==> src/rtl/proc_subsys_ahb2apb_bridge.sv <==
// AHB-Lite responder to APB initiator bridge for the proc_subsys peripheral region.
// Optional feature macro: PROC_SUBSYS_AHB2APB_PSTRB_EN (adds the pstrb lane-mask output).

package proj_param_pkg;
  localparam int PROJ_HADDR = 32;
  localparam int PROJ_HDATA = 32;
  localparam int PROJ_PADDR = 16;
  localparam int PROJ_PDATA = 32;
endpackage

module proc_subsys_ahb2apb_bridge #(
  parameter int HADDR = proj_param_pkg::PROJ_HADDR,
  parameter int HDATA = proj_param_pkg::PROJ_HDATA,
  parameter int PADDR = proj_param_pkg::PROJ_PADDR,
  parameter int PDATA = proj_param_pkg::PROJ_PDATA
) (
  input  logic             hclk,
  input  logic             hresetn,
  input  logic             hsel,
  input  logic [HADDR-1:0] haddr,
  input  logic [1:0]       htrans,
  input  logic             hwrite,
  input  logic [2:0]       hsize,
  input  logic [HDATA-1:0] hwdata,
  input  logic             hready,
  output logic             hreadyout,
  output logic             hresp,
  output logic [HDATA-1:0] hrdata,
  output logic             psel,
  output logic             penable,
  output logic [PADDR-1:0] paddr,
  output logic             pwrite,
  output logic [PDATA-1:0] pwdata,
`ifdef PROC_SUBSYS_AHB2APB_PSTRB_EN
  output logic [PDATA/8-1:0] pstrb,
`endif
  input  logic             pready,
  input  logic             pslverr,
  input  logic [PDATA-1:0] prdata
);

  localparam int         NLANE    = PDATA / 8;
  localparam int         LB       = $clog2(NLANE);
  localparam int         LBW      = (LB > 0) ? LB : 1;
  localparam logic [2:0] MAX_SIZE = 3'(LB);

  generate
    if (HDATA != PDATA) begin : g_chk_data
      $fatal(1, "proc_subsys_ahb2apb_bridge: HDATA must equal PDATA");
    end
    if (PADDR > HADDR) begin : g_chk_addr
      $fatal(1, "proc_subsys_ahb2apb_bridge: PADDR must not exceed HADDR");
    end
  endgenerate

  typedef enum logic [2:0] {
    S_IDLE   = 3'd0,
    S_SETUP  = 3'd1,
    S_ACCESS = 3'd2,
    S_ERR1   = 3'd3,
    S_ERR2   = 3'd4
  } state_t;

  state_t           r_state;
  state_t           w_state_next;
  logic             w_accept;
  logic             w_size_ok;
  logic             w_rd_done;
  logic             w_hreadyout_next;
  logic             w_hresp_next;
  logic             w_psel;
  logic             w_penable;
  logic             r_hreadyout;
  logic             r_hresp;
  logic [HDATA-1:0] r_hrdata;
  logic [PADDR-1:0] r_paddr;
  logic             r_pwrite;
  logic             w_unused;

  // Address phases are only taken in IDLE; anything offered in ERR2 is dropped.
  assign w_accept  = (r_state == S_IDLE) & hsel & hready & htrans[1];
  assign w_size_ok = (hsize <= MAX_SIZE);
  assign w_rd_done = (r_state == S_ACCESS) & pready & ~pslverr & ~r_pwrite;

  always_ff @(posedge hclk) begin : p_state_reg
    if (!hresetn) begin
      r_state <= S_IDLE;
    end else begin
      r_state <= w_state_next;
    end
  end

  always_comb begin : p_next_state
    w_state_next = r_state;
    case (r_state)
      S_IDLE: begin
        if (w_accept) begin
          w_state_next = w_size_ok ? S_SETUP : S_ERR1;
        end
      end
      S_SETUP:  w_state_next = S_ACCESS;
      S_ACCESS: begin
        if (pready) begin
          w_state_next = pslverr ? S_ERR1 : S_IDLE;
        end
      end
      S_ERR1:   w_state_next = S_ERR2;
      S_ERR2:   w_state_next = S_IDLE;
      default:  w_state_next = S_IDLE;
    endcase
  end

  // AHB response flags are decoded from the next state so they land registered.
  always_comb begin : p_output
    w_hreadyout_next = 1'b1;
    w_hresp_next     = 1'b0;
    w_psel           = 1'b0;
    w_penable        = 1'b0;
    case (w_state_next)
      S_SETUP, S_ACCESS: w_hreadyout_next = 1'b0;
      S_ERR1: begin
        w_hreadyout_next = 1'b0;
        w_hresp_next     = 1'b1;
      end
      S_ERR2:  w_hresp_next = 1'b1;
      default: w_hreadyout_next = 1'b1;
    endcase
    case (r_state)
      S_SETUP: w_psel = 1'b1;
      S_ACCESS: begin
        w_psel    = 1'b1;
        w_penable = 1'b1;
      end
      default: w_psel = 1'b0;
    endcase
  end

  always_ff @(posedge hclk) begin : p_datapath
    if (!hresetn) begin
      r_hreadyout <= 1'b1;
      r_hresp     <= 1'b0;
      r_hrdata    <= '0;
      r_paddr     <= '0;
      r_pwrite    <= 1'b0;
    end else begin
      r_hreadyout <= w_hreadyout_next;
      r_hresp     <= w_hresp_next;
      if (w_accept) begin
        r_paddr  <= haddr[PADDR-1:0];
        r_pwrite <= hwrite;
      end
      if (w_rd_done) begin
        r_hrdata <= prdata;
      end
    end
  end

`ifdef PROC_SUBSYS_AHB2APB_PSTRB_EN
  logic [NLANE-1:0] w_strb_dec;
  logic [NLANE-1:0] r_pstrb;

  // A lane is enabled when it sits in the same size-aligned block as the address.
  genvar gi;
  generate
    for (gi = 0; gi < NLANE; gi++) begin : g_lane
      localparam logic [LBW-1:0] LANE = LBW'(gi);
      assign w_strb_dec[gi] = ((LANE >> hsize) == (haddr[LBW-1:0] >> hsize));
    end
  endgenerate

  always_ff @(posedge hclk) begin : p_pstrb
    if (!hresetn) begin
      r_pstrb <= '0;
    end else if (w_accept) begin
      r_pstrb <= hwrite ? w_strb_dec : '0;
    end
  end

  assign pstrb = r_pstrb;
`endif

  generate
    if (HADDR > PADDR) begin : g_unused_hi
      assign w_unused = ^{htrans[0], haddr[HADDR-1:PADDR]};
    end else begin : g_unused_lo
      assign w_unused = htrans[0];
    end
  endgenerate

  // Write data is passed through: the initiator holds hwdata while hreadyout is low.
  assign pwdata    = hwdata;
  assign hreadyout = r_hreadyout;
  assign hresp     = r_hresp;
  assign hrdata    = r_hrdata;
  assign psel      = w_psel;
  assign penable   = w_penable;
  assign paddr     = r_paddr;
  assign pwrite    = r_pwrite;

endmodule

==> config.mk <==
export PLATFORM = asap7
export DESIGN_NAME = proc_subsys_ahb2apb_bridge
export DESIGN_NICKNAME = d
export VERILOG_FILES = /design/src/rtl/proc_subsys_ahb2apb_bridge.sv
export SDC_FILE = /design/constraint.sdc
export NUM_CORES = 1
export LEC_CHECK = 0
export BUFFER_PORTS_ARGS = -buffer_cell BUFx2_ASAP7_75t_R
export CAP_MARGIN = 20
export CORE_ASPECT_RATIO = 0.7
export CORE_MARGIN = 1
export CORE_UTILIZATION = 40
export CORNER = WC
export DETAILED_ROUTE_END_ITERATION = 6
export GPL_TIMING_DRIVEN = 1
export PLACE_DENSITY = 0.76
export RECOVER_POWER = 50
export SLEW_MARGIN = 20
export SYNTH_ARGS = -nofsm -noshare
export SYNTH_HDL_FRONTEND = slang
export SYNTH_SLANG_ARGS = --single-unit
==> constraint.sdc <==
# times in ps, capacitances in fF
create_clock -name hclk -period 390 [get_ports hclk]
set_input_delay 117 -clock hclk [delete_from_list [all_inputs] [get_ports hclk]]
set_output_delay 117 -clock hclk [all_outputs]
set_load 1 [all_outputs]
* Word level (Yosys, flattened, before mapping) *
Cells that the tools add are included.

word-level totals
  register bits = 54
  bits of input ports = 108
  output and inout bits = 85
  logic and storage cells = 35

operators by class
  order comparisons = 1
  equality and inequality tests = 7
  mux-type cells = 9
  bitwise operators = 8
  reduce and logical (&&, ||, !) cells = 4

operators by type and width
  kind                count
  $eq 3x2->1 const B  4
  $pmux 3 s4          1
  $and 1x1->1         6
  $eq 3x1->1 const B  2
  $mux 3              2
  $mux 1              4
  $mux 2              2
  $reduce_or 2->1     2
  $eq 3x3->1 const B  1
  $le 3x2->1 const B  1
  $logic_not 3->1     1
  $reduce_or 3->1     1
  $not 1->1           2

* Logic depth before layout (Yosys ltp) *
Gate-level depths: netlist of the first run.

  depth after elaboration = 9
  gate-level depth with buffers = 7
  gate-level depth less buffers = 4

* Least setup slack after synthesis of the first run *
Ideal clock, no wire load.

  kind = input to register
  start = input pready
  end = register r_hrdata[10], in the netlist hrdata[10]
  library setup time = 27.3 ps
  arrival = 354.1 ps
  slack = 8.6 ps
  stages = 7
  buffers on the path = 3
  cells stage by stage = INVx1 > OR5x1 > BUFx6f > BUFx12f > NAND2x1 > OA211x2 > BUFx3

between the ends
  word-level cells in the longest chain between the ends = 3

RTL lines
  element                    line  text
  from (decl)                37    input logic pready,
  $and 1x1->1 (3 in series)  83    assign w_rd_done = (r_state == S_ACCESS) & pready & ~pslverr & ~r_pwrite;
  to (signal assigned)       153   r_hrdata <= prdata;
  to (decl)                  75    logic [HDATA-1:0] r_hrdata;

No other way between the ends.
A chain may end at the register's enable or synchronous reset.

* Final worst setup path of the first run *
  start = register r_state[0]
  end = output psel

between the ends
  word-level cells in the longest chain between the ends = 3

RTL lines
  element                                   line  text
  from (decl)                               64    state_t r_state;
  from (signal assigned)                    89    r_state <= w_state_next;
  $eq 3x2->1 or $eq 3x1->1 (tied branches)  128   case (r_state)
  $reduce_or 2->1 (no line) *               n/a
  $mux 1 *                                  128
  to (decl)                                 29    output logic psel,

Every way passes the cells marked *; elsewhere a longest branch is shown, timed or not.

==> impl_metrics.csv, run 1 <==
group,metric,value,unit
status,status,"complete, but fails checks",
status,violations,"negative setup slack",
synthesis,synth_cells,327,
layout,multi_input_area,12.5,um2
power,p_sw,55.6,uW
synthesis,ys_types,17,
power,ir_drop,1520,uV
route,dr.first_iter.drc_count,51,
cts,cts-buffers-inserted,5,
synthesis,synth_nets,435,
critical_path,crit_type,"reg -> out",
floorplanning,die_w,13.8,um
timing,hold_viol,0,
placed_design,gp_congestion,0.528,
floorplanning,die_y,10.2,um
power,p_leak,0.671,uW
route,route.detailed.drc,0,
layout,drive_above_1_share,56.7,%
timing,slew_headroom,63.1,%
route,ant_nets,0,
timing,slew_viol_final,0,
critical_path,path_cells,"BUFx3, AND2x2, OA21x2, BUFx3",
critical_path,crit_start,"r_state[0]",
synthesis,syn_area,38.8,um2
route,wl_m4,93,um
cts,cts_tree,"built",
power,p_total,246,uW
layout,layout_common_cells,"BUFx2, DFFHQNx1, INVx1",
cts,clk_latency,84,ps
route,viasPerCell,6.24,
global_routing,grt_max_degree,27,
synthesis,ys_seq_area_share,40.6,%
timing,clock_skew,5.50,ps
layout,seqCellArea,15.7,um2
power,p_int,190,uW
timing,layout_min_cycle_time,424,ps
route,via_count,2710,
cts,htree_levels,2,
global_routing,grt_first_pass_wirelength,1120,um
layout,final_common_cell,"BUFx2",
floorplanning,initial_core_util,40.9,%
critical_path,critPathMostFrequentCell,"BUFx3",
power,p_seq_share,55.8,%
critical_path,critical_path_arrival,307,ps
timing,fin_crit_sh,109,%
cts,clk_pin_slew,43,ps
placed_design,dpl.hpwl,553,um
timing,fmax,2360,MHz
timing,rsz0062_at_grt,"true",
power,powerDensity,5540,nW/um2
floorplanning,fp-row-count,30,
route,wl_per_cell,1.74,um
timing,finalSetupViolCount,34,
placed_design,numPortBuffers,111,
route,m2Wirelength,298,um
critical_path,required,273,ps
synthesis,ys.warnings.count,1,
global_routing,globalRoute.totalOverflow,0,
route,dr.pass1.iters,3,
power,p_clk_share,28.9,%
critical_path,rr_worst_depth,8,
critical_path,r2r_start,"r_state[0]",
route,m3_length,299,um
run,maxCapViolations,0,
global_routing,grt_pass1_vias,2611,
floorplanning,die-area,141,um2
layout,diodes,0,
route,routed_wl,753,um
layout,syn_to_final_growth,14.2,%
critical_path,endpoint_kind,"output pin",
critical_path,reg2reg_slack,-26,ps
cts,cts_root_buf,"BUFx4",
critical_path,endpoint,"psel",
layout,fillerInstances,496,
floorplanning,io_pins,193,
timing,tightest_slew,118,ps
worst_hold_path,hold_class,"in -> reg",
critical_path,critPathSlowestCell,"DFFHQNx1",
critical_path,cpPeakStageDelay,89,ps
floorplanning,design.core.area,94.9,um2
synthesis,syn_avg_cell_area,0.119,um2
critical_path,cp_max_fo,4,
cts,cts.sinks,54,
critical_path,start_kind,"register",
power,switching_share,22.6,%
layout,postLayoutCoreUtil,46.7,%
power,combPwrFrac,15.3,%
critical_path,r2r-end,"hrdata[21]",
timing,fin_ws,-34.0,ps
cts,cts_max_path_buffers,2,
global_routing,grtUsageTotal,6.20,%
synthesis,ys_ff_latch,54,
layout,num-nets-final,481,
[worst max-delay path, delay by kind of cell (launching register included)]
kind	cells	cell delay, ps
buf+inv	2	67
flops	1	89
simple gates	1	31
compound gates	1	35
[flip-flops by register name (all words and copies together), names as in the netlist]
signal,flops
paddr,16
hrdata,32
r_state,3
hreadyout,1
hresp,1
pwrite,1
[metal layers]
| layer | vias to the layer above | GRT usage [%] | part of all wire, % |
|---|---|---|---|
| M7 | - | 0 | 0 |
| M6 | 0 | 0.538 | 0.40 |
| M5 | 22 | 2.45 | 7.7 |
| M4 | 99 | 4.29 | 12 |
| M3 | 208 | 10.8 | 40 |
| M2 | 1325 | 12.8 | 40 |
| M1 | 1056 | - | - |
[final cells by class]
| type | count | share of cell area [%] |
|---|---|---|
| flip-flops and latches | 54 | 35.5 |
| multi-input cells | 120 | 28.1 |
| clock buffers | 8 | 2.04 |
| inverters | 54 | 5.39 |
| repair buffers | 138 | 25.0 |
| well taps | 60 | 3.94 |
[timing repair]
item	CTS	global route
setup endpoints to repair	2	16
hold buffers	0	0
pin swaps	0	3
endpoints found under the hold margin	0	0
setup buffers	2	10
resized for setup	5	16
cloned	0	3
[cells in the mapped netlist]
| cell type | n | share of area, % |
|---|---|---|
| AND2x2 | 5 | 1.1 |
| AND3x1 | 1 | 0.23 |
| AND4x1 | 3 | 0.79 |
| AO21x1 | 19 | 4.3 |
| BUFx12f | 3 | 2.0 |
| BUFx2 | 59 | 11 |
| BUFx3 | 33 | 7.4 |
| BUFx6f | 4 | 1.5 |
| DFFHQNx1 | 54 | 41 |
| INVx1 | 53 | 6.0 |
| INVx2 | 1 | 0.15 |
| NAND2x1 | 34 | 7.7 |
| OA211x2 | 51 | 15 |
| OA21x2 | 4 | 1.1 |
| OAI21x1 | 1 | 0.30 |
| OR3x1 | 1 | 0.23 |
| OR5x1 | 1 | 0.30 |
[kinds of logic after synthesis]
kind of cell / synth area share (%)
AO/OA/AOI/OAI: 21.0
buffers and inverters: 28.2
flip-flops: 40.6
AND/OR/NAND/NOR: 10.3
[worst min-delay path by stage]
stage / startpoint / endpoint / slack (ps) / depth (start not counted)
floorplan: r_state[2] / r_state[2] / 106 / 1
finish: hresetn / r_state[2] / 68 / 2
detailed placement: r_state[0] / r_state[2] / 122 / 2
global placement: r_state[0] / r_state[2] / 118 / 2
global route: hresetn / r_state[0] / 63 / 2
CTS: hresetn / r_state[2] / 65 / 2
[power by group through the flow]
| stage | registers [uW] | logic [uW] | clock network, uW |
|---|---|---|---|
| 5_1_grt | 137 | 39.8 | 76.5 |
| 3_5_place_dp | 143 | 34.5 | 0 |
| 6_report | 137 | 37.6 | 71.0 |
| 3_3_place_gp | 143 | 34.1 | 0 |
| 4_1_cts | 137 | 35.5 | 72.7 |
| 2_1_floorplan | 143 | 30.1 | 0 |
[through the flow]
| step | worst slack, ps | hold WS (ps) | cells | setup TNS (ps) | area [um2] |
|---|---|---|---|---|---|
| 6_report | -34.0 | 67.7 | 434 | -665 | 44.4 |
| 3_5_place_dp | -21.6 | 122 | 411 | -529 | 41.2 |
| 3_3_place_gp | -19.4 | 118 | 411 | -489 | 41.2 |
| 4_1_cts | -46.7 | 64.9 | 421 | -76.7 | 42.4 |
| 2_1_floorplan | 8.60 | 106 | 327 | 0 | 38.8 |
| 5_1_grt | -46.8 | 62.9 | 434 | -1094 | 44.4 |
(Power assumes the default switching activity.)
==> run 2: changes to the inputs <==
--- a/config.mk
+++ b/config.mk
@@ -11,6 +11,7 @@
 export CORE_MARGIN = 1
 export CORE_UTILIZATION = 40
 export CORNER = WC
+export CTS_BUF_LIST = BUFx16f_ASAP7_75t_R
 export DETAILED_ROUTE_END_ITERATION = 6
 export GPL_TIMING_DRIVEN = 1
 export PLACE_DENSITY = 0.76
==> run 2 against run 1 <==
Net effect: the flow now finishes without violations; worst hold slack gained 35 ps; sequential cell count is the same; die area did not move; design area shrank 1.9%.
==> impl_metrics.csv, run 2 (same netlist as run 1, synthesis figures left out) <==
group,metric,value,unit
status,status,"finished clean",
worst_hold_path,hold_class,"in -> reg",
timing,fmax,2580,MHz
route,dr.pass1.iters,2,
floorplanning,die_w,13.8,um
worst_hold_path,hp-start,"hresetn",
route,m2Wirelength,286,um
critical_path,cp_max_fo,4,
layout,syn_to_final_growth,12.1,%
floorplanning,fp-row-count,30,
global_routing,grt_pass1_vias,2602,
global_routing,globalRoute.totalOverflow,0,
timing,fin_ws,1.98,ps
timing,fin_tns_setup,0,ps
timing,finalSetupViolCount,0,
placed_design,placed_area,41.2,um2
critical_path,start_kind,"register",
cts,cts-buffers-inserted,5,
layout,final_common_cell,"BUFx2",
route,wl_per_cell,1.71,um
layout,layout_common_cells,"BUFx2, DFFHQNx1, INVx1",
timing,tightest_slew,182,ps
critical_path,endpoint_kind,"output pin",
floorplanning,io_pins,193,
layout,drive_above_1_share,54.2,%
placed_design,gp_congestion,0.528,
layout,fillerInstances,492,
floorplanning,die-area,141,um2
cts,clk_pin_slew,17,ps
layout,seqCellArea,15.7,um2
critical_path,required,273,ps
critical_path,critical_path_arrival,271,ps
cts,htree_levels,2,
cts,cts_max_path_buffers,2,
global_routing,grtUsageTotal,6.20,%
timing,clock_skew,2.95,ps
route,dr.first_iter.drc_count,33,
route,route.detailed.drc,0,
cts,ctsHoldBuffers,0,
route,routed_wl,725,um
cts,clk_latency,56,ps
floorplanning,die_y,10.2,um
route,m3_length,283,um
timing,slew_headroom,43.1,%
global_routing,grt_max_degree,27,
layout,num-nets-final,472,
layout,finish.instance_area,43.5,um2
floorplanning,design.core.area,94.9,um2
placed_design,dpl.hpwl,553,um
layout,largest_reg_flops,32,
critical_path,crit_type,"reg -> out",
floorplanning,initial_core_util,40.9,%
route,ant_nets,0,
power,p_total,292,uW
global_routing,grt_first_pass_wirelength,1110,um
route,viasPerCell,6.21,
power,p_leak,0.641,uW
power,powerDensity,6700,nW/um2
timing,slew_viol_final,0,
power,ir_drop,1950,uV
run,maxCapViolations,0,
timing,fin_crit_sh,99.5,%
timing,rsz0062_at_grt,"true",
timing,layout_min_cycle_time,388,ps
critical_path,crit_start,"r_state[1]",
route,wl_m4,93,um
critical_path,r2r_start,"r_state[0]",
timing,hold_viol,0,
cts,cts_tree,"built",
cts,cts_root_buf,"BUFx16f",
placed_design,numPortBuffers,111,
layout,diodes,0,
layout,multi_input_area,12.2,um2
cts,cts.sinks,54,
timing,holdWs,102,ps
route,via_count,2640,
placed_design,dp_slack,-21.6,ps
[run 2: final cells by class]
cell class / count / area share (%)
clock buffers: 5 / 3.69
clock inverters: 3 / 0.369
inverters: 54 / 5.49
multi-input cells: 120 / 28.0
flip-flops and latches: 54 / 36.2
well taps: 60 / 4.02
repair buffers: 129 / 22.2
[run 2: where the power goes]
part | internal, uW | total, uW | switching [uW]
sequential | 137 | 139 | 2.12
combinational | 21.0 | 35.6 | 14.1
clock | 70.6 | 117 | 46.0
total | 229 | 292 | 62.2
[run 2: stage by stage]
step	cells	utilization, %
floorplan	327	-
global placement	411	43.4
detailed placement	411	43.4
CTS	420	45.4
global route	425	45.9
finish	425	45.9
[run 2: what timing repair did]
action | CTS | global route
setup endpoints to repair | 2 | 2
resized for setup | 2 | 1
pin swaps | 1 | 1
setup buffers | 1 | 5
[run 2: per-layer routing]
layer | vias to the layer above | part of all wire, % | global-route usage [%]
M5 | 22 | 7.9 | 2.64
M2 | 1281 | 39 | 12.8
M7 | - | 0 | 0
M3 | 198 | 39 | 10.6
M1 | 1038 | - | -
M6 | 0 | 0.41 | 0.538
M4 | 101 | 13 | 4.26
[run 2: worst max-delay path: stages (launching register included)]
cell      delay (ps)
DFFHQNx1          94
INVx2             25
AND2x2            33
OA21x2            35
BUFx3             27
[run 2: final timing paths]
path / end / slack (ps) / cells past startpoint
hold / removal: r_state[2] / 102 / 2
hold reg to reg: hrdata[11] / 124 / 2
setup reg to reg: hrdata[21] / 15 / 6
setup / recovery: psel / 2 / 4
==> run 3: changes to the inputs <==
--- a/config.mk
+++ b/config.mk
@@ -6,14 +6,14 @@
 export NUM_CORES = 1
 export LEC_CHECK = 0
 export BUFFER_PORTS_ARGS = -buffer_cell BUFx2_ASAP7_75t_R
-export CAP_MARGIN = 20
+export CAP_MARGIN = 10
 export CORE_ASPECT_RATIO = 0.7
 export CORE_MARGIN = 1
 export CORE_UTILIZATION = 40
 export CORNER = WC
 export CTS_BUF_LIST = BUFx16f_ASAP7_75t_R
 export DETAILED_ROUTE_END_ITERATION = 6
-export GPL_TIMING_DRIVEN = 1
+export GPL_TIMING_DRIVEN = 0
 export PLACE_DENSITY = 0.76
 export RECOVER_POWER = 50
 export SLEW_MARGIN = 20
==> run 3 against run 2 <==
Net effect: clock power about the same; sequential share of layout area down 6.6 points; routed wire length up 24%; worst setup slack worse by 13 ps; global-route usage up 1.7 points; total power up 4.4%; critical path type unchanged; first-iteration DRC count rose to 2.8 times the previous value; sequential power about the same; the run now ends with negative setup slack unresolved; maximum frequency down 3.2%; combinational power up 42%.
==> impl_metrics.csv, run 3 (same netlist as run 1, synthesis figures left out) <==
group,metric,value,unit
status,status,"complete, but fails checks",
status,violations,"negative setup slack",
cts,cts-buffers-inserted,5,
timing,hold_viol,0,
route,m2Wirelength,327,um
layout,num-nets-final,591,
critical_path,endpoint_kind,"output pin",
floorplanning,initial_core_util,40.9,%
placed_design,gp_congestion,0.538,
layout,drive_above_1_share,65.4,%
timing,slew_headroom,68.8,%
cts,cts_root_buf,"BUFx16f",
power,combPwrFrac,16.6,%
timing,clock_skew,2.50,ps
global_routing,grtUsageTotal,7.88,%
floorplanning,die_y,10.2,um
layout,diodes,0,
critical_path,crit_type,"reg -> out",
critical_path,cp_max_fo,3,
timing,fin_ws,-10.7,ps
route,via_count,3222,
timing,layout_min_cycle_time,401,ps
route,route.detailed.drc,0,
layout,largest_reg_flops,32,
layout,finish.instance_area,53.2,um2
floorplanning,design.core.area,94.9,um2
power,ir_drop,2050,uV
critical_path,required,273,ps
cts,cts_tree,"built",
timing,fin_tns_setup,-55.0,ps
route,viasPerCell,5.93,
timing,tightest_slew,100,ps
global_routing,grt_first_pass_wirelength,1430,um
layout,layout_common_cells,"BUFx2, DFFHQNx1, INVx1",
run,maxCapViolations,0,
route,dr.pass1.iters,4,
power,p_leak,0.869,uW
route,wl_per_cell,1.66,um
cts,clk_pin_slew,16,ps
route,m3_length,368,um
critical_path,critical_path_arrival,284,ps
power,p_sw,64.8,uW
timing,finalSetupViolCount,25,
critical_path,start_kind,"register",
floorplanning,die-area,141,um2
floorplanning,io_pins,193,
route,routed_wl,900,um
global_routing,globalRoute.totalOverflow,0,
timing,fmax,2500,MHz
timing,rsz0062_at_grt,"true",
route,dr.first_iter.drc_count,92,
global_routing,grt_pass1_vias,3342,
power,p_seq_share,45.8,%
floorplanning,fp-row-count,30,
placed_design,numPortBuffers,143,
global_routing,grt_max_degree,15,
route,ant_nets,0,
timing,fin_crit_sh,103,%
power,p_int,239,uW
worst_hold_path,hold_class,"in -> reg",
cts,cts_max_path_buffers,2,
power,switching_share,21.3,%
floorplanning,die_w,13.8,um
route,wl_m4,106,um
power,powerDensity,5720,nW/um2
cts,htree_levels,2,
layout,final_common_cell,"BUFx2",
cts,cts.sinks,54,
cts,clk_latency,56,ps
placed_design,dpl.hpwl,726,um
placed_design,placed_area,51.0,um2
power,p_clk_share,37.6,%
layout,syn_to_final_growth,37.1,%
timing,slew_viol_final,0,
[run 3: cell count changes in the layout (fill, tap and decap cells not counted), sizes merged]
cell  previous run  this run
INV             57        56
BUF            134       253
[run 3: layer usage]
layer,GRT usage [%],part of all wire (%),vias to the layer above
M7,0,0,-
M6,0,0,0
M5,4.60,11,0
M4,4.68,12,125
M3,14.0,41,253
M2,15.7,36,1569
M1,-,-,1275
[run 3: power by group through the flow]
| stage | clock network [uW] | registers (uW) | logic, uW |
|---|---|---|---|
| CTS | 115 | 140 | 51.0 |
| floorplan | 0 | 143 | 30.1 |
| global route | 119 | 140 | 53.4 |
| finish | 114 | 139 | 50.6 |
| detailed placement | 0 | 143 | 50.2 |
| global placement | 0 | 143 | 49.7 |
[run 3: repair_timing]
item                                    in CTS  in global routing
hold buffers                                 0                  0
endpoints found under the setup margin       9                 41
setup buffers                                7                  1
gates resized for setup                      4                  0
[run 3: final timing paths]
kind,start,end,slack (ps),depth (start not counted)
setup reg to reg,r_state[0],hrdata[31],-3,8
setup / recovery,r_state[0],psel,-11,5
hold / removal,hresetn,r_state[2],114,2
hold reg to reg,r_state[1],r_state[2],123,2
[run 3: final cells by class]
cell class	instances	area, um2
fillers	487	41.7
flip-flops and latches	54	15.7
multi-input cells	120	12.1
repair buffers	151	11.1
plain buffers	97	8.41
inverters	54	2.41
well taps	60	1.75
clock buffers	5	1.60
clock inverters	2	0.0875
[run 3: metrics by stage]
stage / instances / hold WS, ps / utilization, % / worst slack [ps] / power (uW)
2_1_floorplan: 327 / 106 / - / 8.60 / 173
3_3_place_gp: 530 / 112 / 53.7 / -34.9 / 193
3_5_place_dp: 530 / 115 / 53.7 / -36.9 / 193
4_1_cts: 543 / 115 / 56.1 / -8.37 / 306
5_1_grt: 543 / 117 / 56.1 / -18.7 / 312
6_report: 543 / 114 / 56.1 / -10.7 / 304
[run 3: worst max-delay path, stage by stage, from the launching register on]
cell      delay, ps
DFFHQNx1         84
BUFx3            38
INVx2            11
AND2x2           31
OA21x2           36
BUFx3            27
